## config.mk

```make
export PLATFORM = ihp-sg13g2
export DESIGN_NAME = branch_predictor
export DESIGN_NICKNAME = d
export VERILOG_FILES = /design/src/rtl/branch_predictor.sv
export SDC_FILE = /design/constraint.sdc
export NUM_CORES = 2
export LEC_CHECK = 0
export ABC_AREA = 1
export BUFFER_PORTS_ARGS = -buffer_cell sg13g2_buf_2
export CORE_MARGIN = 35
export CORE_UTILIZATION = 61
export DETAILED_ROUTE_END_ITERATION = 7
export PLACE_DENSITY = 0.82
export RECOVER_POWER = 25
export REMOVE_ABC_BUFFERS = 1
export SKIP_LAST_GASP = 1
export SLEW_MARGIN = 20
export SYNTH_ARGS = -nofsm -noshare
export SYNTH_HDL_FRONTEND = slang
export SYNTH_SLANG_ARGS = --single-unit
```

## constraint.sdc

```tcl
create_clock -name clk -period 24.5 [get_ports clk]
set_input_delay 1.225 -clock clk [delete_from_list [all_inputs] [get_ports clk]]
set_output_delay 1.225 -clock clk [all_outputs]
set_load 0.005 [all_outputs]
```

## src/rtl/branch_predictor.sv

```systemverilog
// branch_predictor: next-PC generator for the fetch stage.
// Direct-mapped BTB with 2-bit saturating direction counters, trained by
// resolved branches from EX. Next-PC priority: redirect, jump, predicted
// target, sequential. Optional statistics counters are built only when
// BP_STATS_EN is defined; otherwise stat_updates/stat_mispred read 0.
module branch_predictor #(
  parameter int ENTRIES = 16,
  parameter int IDX_W   = 4
) (
  input  logic        clk,
  input  logic        rst,
  input  logic [31:0] pc,
  input  logic        redirect,
  input  logic [31:0] redirect_pc,
  input  logic        isjump,
  input  logic [31:0] jump_target,
  input  logic        upd_valid,
  input  logic [31:0] upd_pc,
  input  logic        upd_taken,
  input  logic [31:0] upd_target,
  input  logic        upd_mispred,
  output logic        predict,
  output logic [31:0] pcresult,
  output logic [31:0] stat_updates,
  output logic [31:0] stat_mispred
);

  localparam int TAG_W = 30 - IDX_W;

  logic [ENTRIES-1:0] valid;
  logic [TAG_W-1:0]   tag_mem    [ENTRIES];
  logic [31:0]        target_mem [ENTRIES];
  logic [1:0]         ctr_mem    [ENTRIES];

  logic [IDX_W-1:0] idx;
  logic [IDX_W-1:0] upd_idx;
  logic [TAG_W-1:0] tag;
  logic [TAG_W-1:0] upd_tag;
  logic             hit;
  logic             upd_hit;

  assign idx     = pc[IDX_W+1:2];
  assign tag     = pc[31:IDX_W+2];
  assign upd_idx = upd_pc[IDX_W+1:2];
  assign upd_tag = upd_pc[31:IDX_W+2];

  assign hit     = valid[idx] && (tag_mem[idx] == tag);
  assign upd_hit = valid[upd_idx] && (tag_mem[upd_idx] == upd_tag);
  assign predict = hit && ctr_mem[idx][1];

  // Next fetch PC with fixed priority; sequential path wraps modulo 2^32.
  always_comb begin
    pcresult = pc + 32'd4;
    if (redirect)     pcresult = redirect_pc;
    else if (isjump)  pcresult = jump_target;
    else if (predict) pcresult = target_mem[idx];
  end

  // BTB/counter training from resolved branches; lookups see the old entry.
  always_ff @(posedge clk or posedge rst) begin
    if (rst) begin
      valid      <= '0;
      tag_mem    <= '{default: '0};
      target_mem <= '{default: '0};
      ctr_mem    <= '{default: 2'd1};
    end else if (upd_valid) begin
      if (upd_hit) begin
        if (upd_taken) begin
          if (ctr_mem[upd_idx] != 2'd3) ctr_mem[upd_idx] <= ctr_mem[upd_idx] + 2'd1;
          target_mem[upd_idx] <= upd_target;
        end else begin
          if (ctr_mem[upd_idx] != 2'd0) ctr_mem[upd_idx] <= ctr_mem[upd_idx] - 2'd1;
        end
      end else if (upd_taken) begin
        valid[upd_idx]      <= 1'b1;
        tag_mem[upd_idx]    <= upd_tag;
        target_mem[upd_idx] <= upd_target;
        ctr_mem[upd_idx]    <= 2'd2;
      end
    end
  end

`ifdef BP_STATS_EN
  logic unused_bits;
  assign unused_bits = ^{pc[1:0], upd_pc[1:0]};

  // Saturating counts of resolved branches and of flagged mispredictions.
  always_ff @(posedge clk or posedge rst) begin
    if (rst) begin
      stat_updates <= '0;
      stat_mispred <= '0;
    end else if (upd_valid) begin
      if (stat_updates != '1) stat_updates <= stat_updates + 32'd1;
      if (upd_mispred && (stat_mispred != '1)) stat_mispred <= stat_mispred + 32'd1;
    end
  end
`else
  logic unused_bits;
  assign unused_bits  = ^{pc[1:0], upd_pc[1:0], upd_mispred};
  assign stat_updates = '0;
  assign stat_mispred = '0;
`endif

endmodule

```

==> results_dict.tcl <==
set metrics [dict create \
    outcome "finished with violations" \
    violations "max-fanout violations" \
    min_path_cells 2 \
    slew-limit-headroom 0.728 \
    diodes 0 \
    grt_use_metal3 0.240 \
    min_period_over_period 0.281 \
    drv_slew 0 \
    die_area_um2 206000 \
    critical_path_class "input port to primary output" \
    fin_nets 6671 \
    drv_fanout 1 \
    hpwl_um 180000 \
    grt-ovfl-total 0 \
    critPathBufInv 10 \
    power.sequential.fraction 0.570 \
    rrSetupSlack_ns 20.68 \
    routedWlPerCell_um 37.2 \
    insertion_delay_ns 0.41 \
    crit_chain "buf_2, nand2_1, inv_1, buf_1, buf_1, buf_1, buf_1, buf_1, nand2_1, nand3_1, nand3_1, nand3_1, and4_1, nand4_1, nor4_1, nand2_1, inv_1, buf_1, o21ai_1, a22oi_1, buf_2" \
    power.share.switching 0.196 \
    netlist_area_um2 89700 \
    finalSetupViolations 0 \
    firstDrtPassIters 6 \
    grt_pass1_wl_um 353000 \
    fin_worst_skew_ns 0.0117 \
    fin_area_um2 101000 \
    cts.sinks 976 \
    yosysUniqueCellTypes 35 \
    r2r_end "tag_mem[25]$_DFFE_PP0P_" \
    crit_path_start_kind "input port" \
    reg2reg_depth 18 \
    p_per_area_nw_per_um2 46.4 \
    num_rows 100 \
    track_usage 0.146 \
    die_h_um 453 \
    htreeDepth 5 \
    hold_viol_final 0 \
    min_to "target_mem[359]$_DFFE_PP0P_" \
    grt.busiest_layer "Metal2" \
    grt_pass1_vias 46000 \
    cpMaxStageDelayCell "nand2_1" \
    ir_drop_mv 2.37 \
    fmax_mhz 145 \
    ctsResizeCount 0 \
    via_count 49200 \
    cts_buffer_depth 4 \
    clkPwrFrac 0.333 \
    route.metal4.wl_um 25500 \
    path_delay_family "buffers and inverters" \
    metal4_usage 0.0141 \
    synth-seq-cells 976 \
    rsz0062_at_grt "no" \
    p_comb_frac 0.097 \
    wl_metal3_um 110000 \
    dpl_cell_area_um2 93100 \
    cts_setup_buffers 0 \
    cts_tree "done" \
    antenna_found_initial 1 \
    yosysSeqAreaShare 0.533 \
    vias_per_cell 7.56 \
    metal2_usage 0.337 \
    globalplace.congestion 0.558 \
    clock-root-buffer "buf_16" \
    syn_avg_cell_area_um2 15.5 \
    wirelength_um 242000 \
    maxCapViolations 0 \
    fin_setup_tns_ns 0 \
    p_leak_nw 3450 \
    wl_metal2_um 104000 \
    min_period_ns 6.88 \
    dr.first_iter.drc_count 4896 \
    layout-drive-gt1-share 0.0589 \
    cp_data_required_time_ns 23.27 \
    tightest_slew_ns 0.682 \
    die_x_um 453 \
    worst_hold_startpoint "target_mem[359]$_DFFE_PP0P_" \
    grt_start_max_net_pins 17 \
    cp_common_cell "buf_1" \
    syn_to_final_growth_pct 12.7 \
    p_switching_w 0.000921 \
    hold_class "flip-flop to flip-flop" \
    tap_cells 0 \
    timing.rr.start "tag_mem[185]$_DFFE_PP0P_" \
    design.core.area_um2 145000 \
    ant_nets 0 \
    critPathArrivalTime_ns 5.66 \
    port_buffers 196 \
    p_int_w 0.00377 \
    cts-hold-fix-buffers 0 \
    route.detailed.drc 0 \
    netlist_instances 5787 \
    path_max_fanout 8 \
    critPathCaptureType "primary output" \
    initial_utilization 0.620 \
    cts_buffers 171 \
    max_stage_delay_ns 0.39 \
    io_pins 264 \
    synth_warnings 1 \
    clk_pin_slew_ns 0.02 \
]
-- area by class of cell --
cell class,count,area (um^2)
Clock buffer,177,8030
Sequential cell,976,47800
Tie cell,64,464
Timing Repair Buffer,1086,8230
Multi-Input combinational cell,3998,35400
Fill cell,6397,43700
Inverter,207,1130
-- cell usage in the layout, fill, tap and decap left out, drive strengths merged, types with 4 or more instances in the layout --
master  count
nand2    1286
buf      1263
o21ai    1021
dfrbpq    976
a22oi     475
a21oi     347
nand3     307
inv       207
nand2b    173
nor2      117
a221oi     65
tielo      64
nor2b      45
nand4      42
xnor2      24
nor4       21
nor3       21
and2       16
a21o       11
or4        10
nand3b      5
and4        4
mux2        4
-- synthesized netlist by cell type --
master | instances | area [um^2]
nor4_1 | 21 | 229
inv_4 | 1 | 10.9
nand2b_2 | 1 | 14.5
a22oi_1 | 475 | 5150
tielo | 1 | 7.26
nor3_1 | 16 | 145
nor2_1 | 116 | 842
dfrbpq_1 | 976 | 47800
nor2_2 | 1 | 10.9
nand3b_1 | 5 | 63.5
nand3_1 | 307 | 2790
o21ai_1 | 1021 | 9260
nor3_2 | 5 | 81.6
a21oi_1 | 347 | 3150
buf_8 | 4 | 94.3
buf_4 | 89 | 1290
nand2_1 | 1283 | 9310
a21o_1 | 11 | 140
nand4_1 | 42 | 457
nor2b_1 | 45 | 408
xnor2_1 | 24 | 348
and2_1 | 16 | 145
inv_1 | 205 | 1120
buf_2 | 100 | 907
buf_16 | 1 | 45.4
a221oi_1 | 65 | 943
xor2_1 | 2 | 29.0
or4_1 | 10 | 145
mux2_1 | 4 | 72.6
nand2b_1 | 172 | 1560
and3_1 | 2 | 25.4
and4_1 | 4 | 58.1
inv_2 | 1 | 7.26
buf_1 | 411 | 2980
nand2_2 | 3 | 32.7
-- logic make-up after synthesis --
family,count (synthesis),synth area share
AO/OA/AOI/OAI,1919,0.208
AND/OR/NAND/NOR,2049,0.182
XOR/XNOR,26,0.00421
buffers and inverters,812,0.0720
multiplexers,4,0.000809
flip-flops,976,0.533
other,1,0.0000809
-- how the worst max path moves through the flow --
stage                     startpoint                      to  slack [ns]  depth (start not counted)
after global routing           pc[3]            pcresult[23]       17.46                         23
after detailed placement       pc[3]            pcresult[23]       17.88                         23
after global placement         pc[3]            pcresult[23]       17.89                         23
after floorplan                  rst  ctr_mem[0]$_DFFE_PP1P_        6.73                          1
after CTS                      pc[3]            pcresult[27]       17.86                         21
final                          pc[3]            pcresult[27]       17.62                         21
-- routing by layer --
metal	part of all wire	up-vias
Metal2	0.43	23300
Metal1	-	22100
Metal5	0.0072	-
Metal3	0.46	3590
Metal4	0.11	147
-- through the flow --
step | utilization | cells | hold WS (ns) | setup WS (ns) | power, W
floorplan | - | 5245 | 0.266 | 6.73 | 0.00308
global placement | 0.643 | 6331 | 0.276 | 17.89 | 0.00308
detailed placement | 0.643 | 6331 | 0.279 | 17.88 | 0.00311
CTS | 0.698 | 6508 | 0.287 | 17.86 | 0.00466
global route | 0.698 | 6508 | 0.301 | 17.46 | 0.00480
finish | 0.698 | 6508 | 0.288 | 17.62 | 0.00470
-- power by group through the flow --
stage | sequential [W] | clock, W | combinational (W)
after floorplan | 0.00278 | 0 | 0.000299
after global placement | 0.00267 | 0 | 0.000411
after detailed placement | 0.00268 | 0 | 0.000433
after CTS | 0.00267 | 0.00155 | 0.000441
after global routing | 0.00269 | 0.00160 | 0.000498
final | 0.00268 | 0.00156 | 0.000455
-- registers in the layout, summed over array words and instances (netlist names) --
signal / count
tag_mem: 416
ctr_mem: 32
target_mem: 512
valid: 16
-- worst min-delay path: stages, from the launching register on --
cell and delay (ns):
dfrbpq_1 0.17, nand2_1 0.04, o21ai_1 0.04
Note: power is estimated with default switching activity, not from simulation.
